<file path="config.mk">
export PLATFORM = ihp-sg13g2
export DESIGN_NAME = spike_rate_decoder
export DESIGN_NICKNAME = d
export VERILOG_FILES = /design/src/rtl/snn_pkg.sv /design/src/rtl/sat_counter.sv /design/src/rtl/spike_rate_decoder.sv
export SDC_FILE = /design/constraint.sdc
export NUM_CORES = 1
export LEC_CHECK = 0
export BUFFER_PORTS_ARGS = -buffer_cell sg13g2_buf_2
export CAP_MARGIN = 10
export CORE_MARGIN = 25
export CORE_UTILIZATION = 60
export DETAILED_ROUTE_END_ITERATION = 16
export PLACE_DENSITY_LB_ADDON = 0.15
export SYNTH_ARGS = -nofsm -noshare
export SYNTH_HDL_FRONTEND = slang
export SYNTH_SLANG_ARGS = --single-unit
</file>
<file path="constraint.sdc">
create_clock -name clk -period 4.1 [get_ports clk]
set_clock_uncertainty 0.1 [all_clocks]
set_input_delay 1.23 -clock clk [delete_from_list [all_inputs] [get_ports clk]]
set_output_delay 1.23 -clock clk [all_outputs]
set_load 0.05 [all_outputs]
</file>
<file path="src/rtl/snn_pkg.sv">
// snn_pkg: shared FSM states, default sizing and class index type for the SNN output decoder
package snn_pkg;
  typedef enum logic [1:0] {IDLE, ACCUM, SCAN, DONE} state_t;
  localparam int N_OUT_DEF = 10;
  localparam int T_STEPS_DEF = 16;
  localparam int CNT_W_DEF = 8;
  typedef logic [$clog2(N_OUT_DEF)-1:0] cls_t;
endpackage

</file>
<file path="src/rtl/sat_counter.sv">
// sat_counter: W-bit up counter with synchronous clear that sticks at all-ones
module sat_counter #(
  parameter int W = 8
) (
  input  logic         clk,
  input  logic         reset,
  input  logic         clr,
  input  logic         inc,
  output logic [W-1:0] q
);
  always_ff @(posedge clk)
    if (reset || clr) q <= '0;
    else if (inc && q != '1) q <= q + 1'b1;
endmodule

</file>
<file path="src/rtl/spike_rate_decoder.sv">
// spike_rate_decoder: counts output spikes over a fixed window, then scans for the argmax class
module spike_rate_decoder
  import snn_pkg::*;
#(
  parameter int N_OUT = N_OUT_DEF,
  parameter int T_STEPS = T_STEPS_DEF,
  parameter int CNT_W = CNT_W_DEF,
  localparam int CLS_W = $clog2(N_OUT)
) (
  input  logic             clk,
  input  logic             reset,
  input  logic             start_en,
  input  logic             spike_valid,
  input  logic [N_OUT-1:0] spike_in,
  output logic             busy,
  output logic             done,
  output logic [CLS_W-1:0] class_out,
  output logic [CNT_W-1:0] max_count
);
  localparam int SW = $clog2(T_STEPS + 1);
  localparam logic [SW-1:0] LAST_STEP = SW'(T_STEPS - 1);
  localparam logic [CLS_W-1:0] LAST_IDX = CLS_W'(N_OUT - 1);
  state_t state;
  logic [SW-1:0] stp;
  logic [CLS_W-1:0] idx, best_idx, nxt_idx;
  logic [CNT_W-1:0] best_cnt, nxt_cnt, cand;
  logic [CNT_W-1:0] counts [N_OUT];
  logic clr, upd;
  assign clr = state == IDLE && start_en;
  for (genvar g = 0; g < N_OUT; g++) begin : g_cnt
    sat_counter #(.W(CNT_W)) u_cnt (
      .clk(clk),
      .reset(reset),
      .clr(clr),
      .inc(state == ACCUM && spike_valid && spike_in[g]),
      .q(counts[g])
    );
  end
  // strict compare keeps the earliest index on ties
  always_comb begin
    cand = counts[idx];
    upd = cand > best_cnt;
    nxt_idx = upd ? idx : best_idx;
    nxt_cnt = upd ? cand : best_cnt;
  end
  always_ff @(posedge clk)
    if (reset) begin
      state <= IDLE;
      stp <= '0;
      idx <= '0;
      best_idx <= '0;
      best_cnt <= '0;
      busy <= 1'b0;
      done <= 1'b0;
      class_out <= '0;
      max_count <= '0;
    end else begin
      done <= 1'b0;
      case (state)
        IDLE: if (start_en) begin
          stp <= '0;
          busy <= 1'b1;
          state <= ACCUM;
        end
        ACCUM: if (spike_valid) begin
          stp <= stp + 1'b1;
          if (stp == LAST_STEP) begin
            idx <= '0;
            best_idx <= '0;
            best_cnt <= '0;
            state <= SCAN;
          end
        end
        SCAN: begin
          best_idx <= nxt_idx;
          best_cnt <= nxt_cnt;
          idx <= idx + 1'b1;
          if (idx == LAST_IDX) begin
            class_out <= nxt_idx;
            max_count <= nxt_cnt;
            busy <= 1'b0;
            done <= 1'b1;
            state <= DONE;
          end
        end
        DONE: state <= IDLE;
        default: state <= IDLE;
      endcase
    end
endmodule
</file>
==> metrics.md, run 1 <==
| Metric | Value |
|---|---|
| Outcome | `complete, but fails checks` |
| Failing checks | `max-fanout violations` |
| Avg WL per Cell | `roughly 24 um` |
| CP Launch Type | `register` |
| Root Driver | `buf_8` |
| Vias in the first global route | `5519` |
| CP Data Arrival Time | `~3000 ps` |
| Setup CP Type | `reg -> reg` |
| Die height | `around 190 um` |
| Fillers | `897` |
| Ant diodes | `0` |
| Final Hold Vio Count | `0` |
| PostCTS Resize Cnt | `0` |
| Clock Path Buffers | `3` |
| Final ANT Viol Nets | `0` |
| Port Buffers | `27` |
| Power density cells | `220 mW/mm^2` |
| Num CTS Buffers | `49` |
| Maximum ir drop on the vdd rail | `roughly 5.4 mV` |
| Worst-path maximum fanout | `8` |
| Worst setup EP type | `register` |
| CTS clock-pin slew for the worst setup and hold paths | `20 ps` |
| Synth Register Bits | `117` |
| First-pass GRT wire length | `35700 um` |
| Max Clk Rate | `approximately 0.35 GHz` |
| Vias per inst | `~6` |
| # setup viols final | `0` |
| Die W | `approximately 190 um` |
| Final Wtd Congestion | `approximately 0.5` |
| Max-slew violation count | `0` |
| Number of placed I/O pins | `28` |
| CTS Sinks | `roughly 120` |
| Core area | `around 0.02 sq mm` |
| Seq. cell area | `0.00573 sq mm` |
| Place WS | `approximately 1200 ps` |
| CTS HTree Levels | `5` |
| First DRT Iteration DRCs | `252` |
| Well-tap cell count | `0` |
| Multi-input logic area | `0.00587 sq mm` |
| Post-Syn Area | `around 0.012 sq mm` |
| Grt ovf | `0` |
| Overall power | `about 3.2 mW` |
| HP Class | `reg -> reg` |
| Gr usage total | `~8%` |
| Hold_buf cts | `0` |
| Worst Hold End | `max_count[5]$_SDFFE_PP0P_` |
| Worst hold start | `max_count[5]$_SDFFE_PP0P_` |
| Ys flop type | `dfrbpq_1` |
| Leak Pwr | `roughly 420 nW` |
| R2r worst-path depth | `14` |
| RSZ-0062 raised after global routing | `false` |
| Cells after DPL | `867` |
| Synth warn | `1` |
| RR Startpoint | `idx[0]$_SDFFE_PP0P_` |
| Final Non-Filler Cells | `927` |
| CTS tree | `done` |
| Post-Synthesis Cells | `735` |
| Worst R2R End | `max_count[6]$_SDFFE_PP0P_` |
| Share of layout cells above drive strength 1 | `9.28%` |
| Final period util | `between 60% and 70%` |
| R2R Setup Slk | `1240 ps` |
| Residual DRC | `0` |
| Nets | `around 930` |
| Required @ worst endpoint | `about 4300 ps` |
| Setup Buffers After CTS | `0` |
| Cells on Worst Hold Path | `2` |
| Via count | `around 5500` |
| HPWL after DPL | `around 17000 um` |
| Fin crit period | `approximately 2900 ps` |
| Area grow syn2layout | `19.1%` |
| Setup ws final | `1240 ps` |
| Max-cap viol count | `0` |
| Register area share after synthesis | `between 40% and 50%` |
| Setup TNS Final | `0 ps` |
| Relative slew slack | `between 80 and 90%` |
| Worst-Margin Slew | `371 ps` |
| Max-fanout violation count | `1` |
| Initial antenna violation count | `0` |
| Post-Route WL | `roughly 22000 um` |
| TritonRoute pass-1 iters | `4` |
| Initial core utilization | `a little over 60%` |
| Full die area | `0.0374 sq mm` |
| Netlist cell types | `38` |
| Worst-skew pair later-pin latency | `about 370 ps` |
| Cell row count | `37` |
| Most frequent cells in the layout | `dfrbpq_1, tiehi, nor2_1` |
| Mean Syn Cell Area | `approximately 17 sq um` |
| Largest net degree at the start of global routing | `17` |
==> flip-flops by register name, summed over array words and instances (netlist names) <==
register,cells
g_cnt.u_cnt.q,80
best_cnt,8
max_count,8
stp,5
best_idx,4
class_out,4
idx,4
state,2
busy,1
done,1
==> cells in the mapped netlist (2+ instances only) <==
cell,n,area (sq um)
buf_2,4,36.3
buf_1,38,276
o21ai_1,15,136
nor3_1,27,245
or2_1,3,27.2
nor2b_1,24,218
and3_1,17,216
nand3_1,49,445
inv_1,23,125
nand4_1,13,142
nand3b_1,13,165
mux2_1,40,726
nor2_1,113,820
and4_1,7,102
and3_2,3,38.1
a221oi_1,3,43.5
nor2_2,2,21.8
xnor2_1,23,334
a21oi_1,47,426
nand2b_1,17,154
buf_4,2,29.0
xor2_1,42,610
mux4_1,8,305
dfrbpq_1,117,5730
a21o_1,11,140
buf_8,7,165
and2_1,16,145
a22oi_1,9,97.6
nand2_1,32,232
buf_16,2,90.7
==> critical path, cell delays in order, from the launching register on <==
cell and delay, ps:
dfrbpq_1 280, buf_1 290, buf_1 270, mux2_1 160
nand3_1 170, and2_1 140, nand4_1 70, a21oi_1 110
a221oi_1 160, nand4_1 160, a21oi_2 180, buf_1 170
buf_1 160, mux2_1 200, a21o_1 120
==> cell type report <==
type | count | share of cell area [%]
sequential | 117 | 39.0
clock inverter | 11 | 0.407
inverter | 24 | 0.901
timing repair buffer | 69 | 3.74
multi-input combinational | 540 | 39.9
clock buffer | 49 | 10.2
tie | 117 | 5.78
==> routing by layer <==
metal	part of all wire (%)	vias to the layer above	wire length, um	global-route usage (%)
Metal1	-	2851	-	-
Metal2	55	2465	12200	22.0
Metal3	41	142	9120	12.0
Metal4	3.8	0	838	0.133
Metal5	0	-	0	0
==> cell families (layout without fill, tap and decap cells) <==
group / Yosys count / after routing / synth area share, %
XOR/XNOR: 65 / 65 / 7.65
buffers and inverters: 77 / 153 / 5.91
multiplexers: 48 / 48 / 8.35
AND/OR/NAND/NOR: 341 / 341 / 24.6
flip-flops: 117 / 117 / 46.5
AO/OA/AOI/OAI: 86 / 86 / 6.95
other: 1 / 117 / 0.0588
==> how the worst max path moves through the flow <==
stage | startpoint | to | depth (start not counted)
finish | idx[0]$_SDFFE_PP0P_ | max_count[6]$_SDFFE_PP0P_ | 14
detailed placement | spike_valid | g_cnt[9].u_cnt.q[5]$_SDFFE_PP0P_ | 10
floorplan | spike_valid | g_cnt[5].u_cnt.q[5]$_SDFFE_PP0P_ | 8
global placement | spike_valid | g_cnt[8].u_cnt.q[5]$_SDFFE_PP0P_ | 10
CTS | idx[0]$_SDFFE_PP0P_ | max_count[6]$_SDFFE_PP0P_ | 14
global route | idx[0]$_SDFFE_PP0P_ | max_count[6]$_SDFFE_PP0P_ | 14
==> power breakdown <==
group	internal, mW	switching, mW
registers	1.55	0.00409
clock network	1.16	0.447
logic	0.0197	0.0422
==> metrics by stage <==
stage / util, % / hold WS [ps] / area (sq um)
after CTS: 73.7 / 196 / 14700
after floorplan: - / 178 / 13200
after global routing: 73.7 / 216 / 14700
after global placement: 65.9 / 188 / 13100
after detailed placement: 65.9 / 188 / 13100
final: 73.7 / 195 / 14700
(Power assumes the default switching activity.)
==> inputs of run 2 (changes only) <==
Settings changed: CORE_UTILIZATION 60 to 56.
Clock period 4.1 ns to 2.5 ns, I/O delays scaled along.
==> metrics.md, run 2 (synthesis gave the netlist of run 1 again) <==
| Metric | Value |
|---|---|
| Cell row count | `38 (+2.7%)` |
| CTS HTree Levels | `5 (unchanged)` |
| Final Wtd Congestion | `0.491 (-2.7%)` |
| WL Metal2 | `11900 um (-2.2%)` |
| CP Data Arrival Time | `2530 ps (-470 ps)` |
| Max Clk Rate | `0.417 GHz (+19%)` |
| Largest register FFs | `80 (unchanged)` |
| Maximum ir drop on the vdd rail | `4.29 mV (-21%)` |
| Top cell family by delay on the critical path | `simple AND/OR/NAND/NOR gates` |
| Setup CP Type | `reg -> reg` |
| Largest net degree at the start of global routing | `17 (unchanged)` |
| Failing checks | `max-fanout violations` |
| Ant diodes | `0 (unchanged)` |
| Gr usage total | `7.76% (-0.47 points)` |
| Place WS | `140 ps (-1030 ps)` |
| # setup viols final | `0 (unchanged)` |
| Initial antenna violation count | `0 (unchanged)` |
| Port Buffers | `27 (unchanged)` |
| Outcome | `complete, but fails checks` |
| Max-slew violation count | `0 (unchanged)` |
| Num CTS Buffers | `49 (unchanged)` |
| Nets | `940 (+0.86%)` |
| Worst-Margin Slew | `375 ps (+3.99 ps)` |
| Number of placed I/O pins | `28 (unchanged)` |
| Most used cell, CP | `buf_2` |
| Final period util | `95.9% (+26 points)` |
| Worst-path maximum fanout | `8 (unchanged)` |
| Via count | `5412 (-0.84%)` |
| Hold slack | `198 ps (+3.13 ps)` |
| Core area | `0.0212 sq mm (+6.5%)` |
| Post-Route WL | `21900 um (-1.2%)` |
| Slowest cell on crit path | `dfrbpq_1` |
| Well-tap cell count | `0 (unchanged)` |
| Required @ worst endpoint | `2630 ps (-1620 ps)` |
| CTS clock-pin slew for the worst setup and hold paths | `20 ps (about the same)` |
| Die W | `198 um (+2.6%)` |
| Power density cells | `359 mW/mm^2 (+64%)` |
| Slowest stage delay, CP | `290 ps (about the same)` |
| Share of layout cells above drive strength 1 | `10.3% (+0.99 points)` |
| Full die area | `0.0394 sq mm (+5.3%)` |
| Setup TNS Final | `0 ps (unchanged)` |
| Residual DRC | `0 (unchanged)` |
| Top Registers | `g_cnt.u_cnt.q: 80 flops, best_cnt: 8 flops, max_count: 8 flops` |
| First-pass GRT wire length | `35600 um (-0.28%)` |
| HPWL after DPL | `16600 um (-0.81%)` |
| Initial core utilization | `58.1% (-3.8 points)` |
| Worst-skew pair later-pin latency | `380 ps (about the same)` |
| Setup ws final | `103 ps (-1140 ps)` |
| Vias per inst | `5.79 (-1.7%)` |
| Max-fanout violation count | `1 (unchanged)` |
| Critical Path, Cell by Cell | `buf_2 > buf_2 > mux2_1 > nand3_1 > and2_1 > a22oi_1 > a21oi_1 > a221oi_1 > nand4_1 > a21oi_2 > buf_2 > buf_1 > nor3_1 > nor3_1` |
| Worst path bufs/invs | `4 (unchanged)` |
| CP Launch Type | `register` |
| Routed Metal4 length | `837 um (-0.12%)` |
| Clock Path Buffers | `3 (unchanged)` |
| Worst setup EP type | `register` |
| Leak Pwr | `487 nW (+17%)` |
| Vias in the first global route | `5602 (+1.5%)` |
| Max-cap viol count | `0 (unchanged)` |
| Final Hold Vio Count | `0 (unchanged)` |
| Root Driver | `buf_8` |
| CTS Sinks | `117 (unchanged)` |
| Fin crit period | `2400 ps (-459 ps)` |
| Final ANT Viol Nets | `0 (unchanged)` |
| Die height | `198 um (+2.6%)` |
| Area grow syn2layout | `19.9%` |
| First DRT Iteration DRCs | `286 (+13%)` |
| Final Non-Filler Cells | `935 (+0.86%)` |
| Register name with the most flops | `g_cnt.u_cnt.q` |
| CTS tree | `done` |
| Metal3 wire length | `9120 um (about the same)` |
| Avg WL per Cell | `23.4 um (-2.1%)` |
| Cells after DPL | `874 (+0.81%)` |
| Grt ovf | `0 (unchanged)` |
| Relative slew slack | `85.0% (-0.16 points)` |
| Most frequent cells in the layout | `dfrbpq_1, tiehi, nor2_1` |
| HP Class | `reg -> reg` |
| RSZ-0062 raised after global routing | `false` |
| DP Area | `0.0132 sq mm (+0.64%)` |
| TritonRoute pass-1 iters | `4 (unchanged)` |
| Post-route design area | `0.0148 sq mm (+0.65%)` |
| DR top layer | `Metal4` |
run 2: worst reg2reg max path, stage delays in order, from the launching register on:
cell      delay, ps
dfrbpq_1        290
buf_2           190
buf_2           130
mux2_1          110
nand3_1         170
and2_1          140
a22oi_1         100
a21oi_1          90
a221oi_1        170
nand4_1         160
a21oi_2         110
buf_2           150
buf_1           170
nor3_1           80
nor3_1          110
run 2: layout make-up:
type	count	area, sq um
clock buffer	49	1500
clock inverter	11	59.9
fill	997	6440
inverter	24	132
multi-input combinational	540	5870
sequential	117	5730
tie	117	849
timing repair buffer	77	646
run 2: metal layers:
| layer | up-vias | track usage (%) |
|---|---|---|
| Metal1 | 2873 | - |
| Metal2 | 2409 | 19.9 |
| Metal3 | 130 | 11.8 |
| Metal4 | 0 | 0.270 |
| Metal5 | - | 0 |
run 2: final timing paths:
kind | start | to | slack, ps | cells past startpoint
hold reg to reg | class_out[1]$_SDFFE_PP0P_ | class_out[1]$_SDFFE_PP0P_ | 200 | 2
hold / removal | class_out[1]$_SDFFE_PP0P_ | class_out[1]$_SDFFE_PP0P_ | 200 | 2
setup reg to reg | idx[0]$_SDFFE_PP0P_ | class_out[0]$_SDFFE_PP0P_ | 100 | 14
setup / recovery | idx[0]$_SDFFE_PP0P_ | class_out[0]$_SDFFE_PP0P_ | 100 | 14
run 2: power by group:
part	switching [mW]	internal [mW]	total, mW
combinational	0.0677	0.0341	0.102
sequential	0.00629	2.55	2.55
clock	0.752	1.91	2.66
total	0.826	4.49	5.32
run 2: through the flow:
stage | total power, mW | util, %
after floorplan | 2.64 | -
after global placement | 2.67 | 62.2
after detailed placement | 2.67 | 62.2
after CTS | 5.33 | 69.6
after global routing | 5.47 | 69.7
final | 5.32 | 69.7
run 2: timing repair:
action / CTS / global route
hold buffers: 0 / 0
gates resized for setup: 0 / 1
setup endpoints to repair: 0 / 4
setup buffers: 0 / 1
hold endpoints to repair: 0 / 0
==> inputs of run 3 (changes only) <==
Settings changed: CORE_ASPECT_RATIO set to 0.75, CTS_CLUSTER_DIAMETER set to 80.
==> metrics.md, run 3 (synthesis gave the netlist of run 1 again) <==
| Metric | Value |
|---|---|
| Nets | `939 (-0.11%)` |
| Ant diodes | `0 (unchanged)` |
| Clock Path Buffers | `3 (unchanged)` |
| Max-cap viol count | `0 (unchanged)` |
| CTS Sinks | `117 (unchanged)` |
| CP Launch Type | `register` |
| RSZ-0062 raised after global routing | `false` |
| Place WS | `105 ps (-34.8 ps)` |
| Avg WL per Cell | `24.3 um (+3.7%)` |
| Setup TNS Final | `0 ps (unchanged)` |
| Hold slack | `192 ps (-6.24 ps)` |
| Relative slew slack | `85.6% (+0.59 points)` |
| HPWL after DPL | `17200 um (+3.5%)` |
| Failing checks | `max-fanout violations` |
| Maximum ir drop on the vdd rail | `10.8 mV (+150%)` |
| Worst-Margin Slew | `361 ps (-14.8 ps)` |
| Register name with the most flops | `g_cnt.u_cnt.q` |
| Final Hold Vio Count | `0 (unchanged)` |
| Cell row count | `33 (-13%)` |
| Final ANT Viol Nets | `0 (unchanged)` |
| Worst setup EP type | `register` |
| RR Startpoint | `idx[0]$_SDFFE_PP0P_` |
| Die W | `221 um (+12%)` |
| Top Registers | `g_cnt.u_cnt.q: 80 flops, best_cnt: 8 flops, max_count: 8 flops` |
| Overall power | `5.32 mW (about the same)` |
| Port Buffers | `27 (unchanged)` |
| Worst-skew pair later-pin latency | `370 ps (about the same)` |
| Power density cells | `358 mW/mm^2 (-0.24%)` |
| Required @ worst endpoint | `2640 ps (about the same)` |
| Fin crit period | `2320 ps (-73.4 ps)` |
| Core area | `0.0213 sq mm (+0.38%)` |
| Largest register FFs | `80 (unchanged)` |
| TritonRoute pass-1 iters | `4 (unchanged)` |
| Initial core utilization | `57.9% (-0.22 points)` |
| Setup ws final | `176 ps (+73.4 ps)` |
| Final Wtd Congestion | `0.476 (-3.0%)` |
| Most common cell after layout, fill and taps aside | `tiehi` |
| CTS HTree Levels | `5 (unchanged)` |
| Crit path to | `max_count[1]$_SDFFE_PP0P_` |
| Vias in the first global route | `5604 (+0.036%)` |
| First-pass GRT wire length | `36400 um (+2.4%)` |
| # setup viols final | `0 (unchanged)` |
| Initial antenna violation count | `0 (unchanged)` |
| Residual DRC | `0 (unchanged)` |
| Area grow syn2layout | `20.3%` |
| Final period util | `93.0% (-2.9 points)` |
| Grt ovf | `0 (unchanged)` |
| R2R Setup Slk | `180 ps (+70 ps)` |
| CTS tree | `done` |
| Number of placed I/O pins | `28 (unchanged)` |
| Worst R2R End | `max_count[1]$_SDFFE_PP0P_` |
| Worst-path maximum fanout | `8 (unchanged)` |
| Well-tap cell count | `0 (unchanged)` |
| Gr usage total | `7.96% (+0.20 points)` |
| First DRT Iteration DRCs | `331 (+16%)` |
| Setup CP Type | `reg -> reg` |
| Largest net degree at the start of global routing | `17 (unchanged)` |
| CP Data Arrival Time | `2460 ps (-70 ps)` |
| CTS clock-pin slew for the worst setup and hold paths | `20 ps (about the same)` |
| HP Class | `reg -> reg` |
| Root Driver | `buf_8` |
| Outcome | `complete, but fails checks` |
| Slowest cell on crit path | `dfrbpq_1` |
| R2r worst-path depth | `12 (-2)` |
| Num CTS Buffers | `49 (unchanged)` |
| Vias per inst | `5.88 (+1.6%)` |
| Critical Path, Cell by Cell | `buf_4 > mux2_1 > o21ai_1 > or4_1 > a22oi_1 > a21oi_1 > a221oi_1 > nand4_1 > a21oi_2 > buf_1 > mux2_1 > a21o_1` |
| Die height | `179 um (-10%)` |
| Start point of the critical path | `idx[0]$_SDFFE_PP0P_` |
| Most used cell, CP | `mux2_1` |
| Max-slew violation count | `0 (unchanged)` |
| Most frequent cells in the layout | `tiehi, dfrbpq_1, nor2_1` |
| Via count | `5492 (+1.5%)` |
| Hold_buf cts | `0 (unchanged)` |
| Max-fanout violation count | `1 (unchanged)` |
| Share of layout cells above drive strength 1 | `10.5% (+0.23 points)` |
| Leak Pwr | `498 nW (+2.4%)` |
| Max Clk Rate | `0.430 GHz (+3.2%)` |
| Post-Route WL | `22700 um (+3.6%)` |
| Full die area | `0.0395 sq mm (+0.39%)` |
| Slowest stage delay, CP | `270 ps (-20 ps)` |
[run 3: changes by cell type in the layout (fill, tap and decap cells not counted), sizes merged]
cell,change
buf,-1
[run 3: worst min path at each step]
stage | depth (start not counted) | start | end
floorplan | 2 | best_cnt[7]$_SDFFE_PP0P_ | best_cnt[7]$_SDFFE_PP0P_
global placement | 2 | class_out[2]$_SDFFE_PP0P_ | class_out[2]$_SDFFE_PP0P_
detailed placement | 2 | class_out[1]$_SDFFE_PP0P_ | class_out[1]$_SDFFE_PP0P_
CTS | 2 | class_out[1]$_SDFFE_PP0P_ | class_out[1]$_SDFFE_PP0P_
global route | 2 | max_count[4]$_SDFFE_PP0P_ | max_count[4]$_SDFFE_PP0P_
finish | 2 | class_out[1]$_SDFFE_PP0P_ | class_out[1]$_SDFFE_PP0P_
[run 3: power by group]
group	total (mW)	internal, mW	switching [mW]
logic	0.102	0.0337	0.0686
registers	2.55	2.55	0.00621
clock network	2.66	1.91	0.757
[run 3: routing by layer]
layer	wire length, um	vias to the layer above	track usage [%]
Metal1	-	2865	-
Metal2	12100	2498	19.8
Metal3	9870	122	12.7
Metal4	666	7	0.113
Metal5	66	-	0
[run 3: critical path: cells and delay by family, from the launching register on]
kind / cells / cell delay [ps]
AO/OA/AOI/OAI: 6 / 770
AND/OR/NAND/NOR: 2 / 430
multiplexers: 2 / 310
buffers and inverters: 2 / 320
flip-flops: 1 / 270
[run 3: layout make-up]
type	count	area, sq um
fillers	982	6480
multi-input cells	540	5870
flip-flops and latches	117	5730
clock buffers	49	1500
tie cells	117	849
repair buffers	76	688
inverters	24	132
clock inverters	11	59.9
[run 3: metrics by stage]
stage,cells,utilization [%],cell area [sq um]
CTS,932,69.5,14800
global placement,872,62.2,13300
finish,934,69.6,14800
floorplan,851,-,13200
detailed placement,872,62.2,13300
global route,934,69.6,14800
[run 3: what timing repair did]
action                                  4_1_cts  5_1_grt
setup buffers                                 0        2
endpoints found under the hold margin         0        0
endpoints found under the setup margin        0       21
resized for setup                             0        3
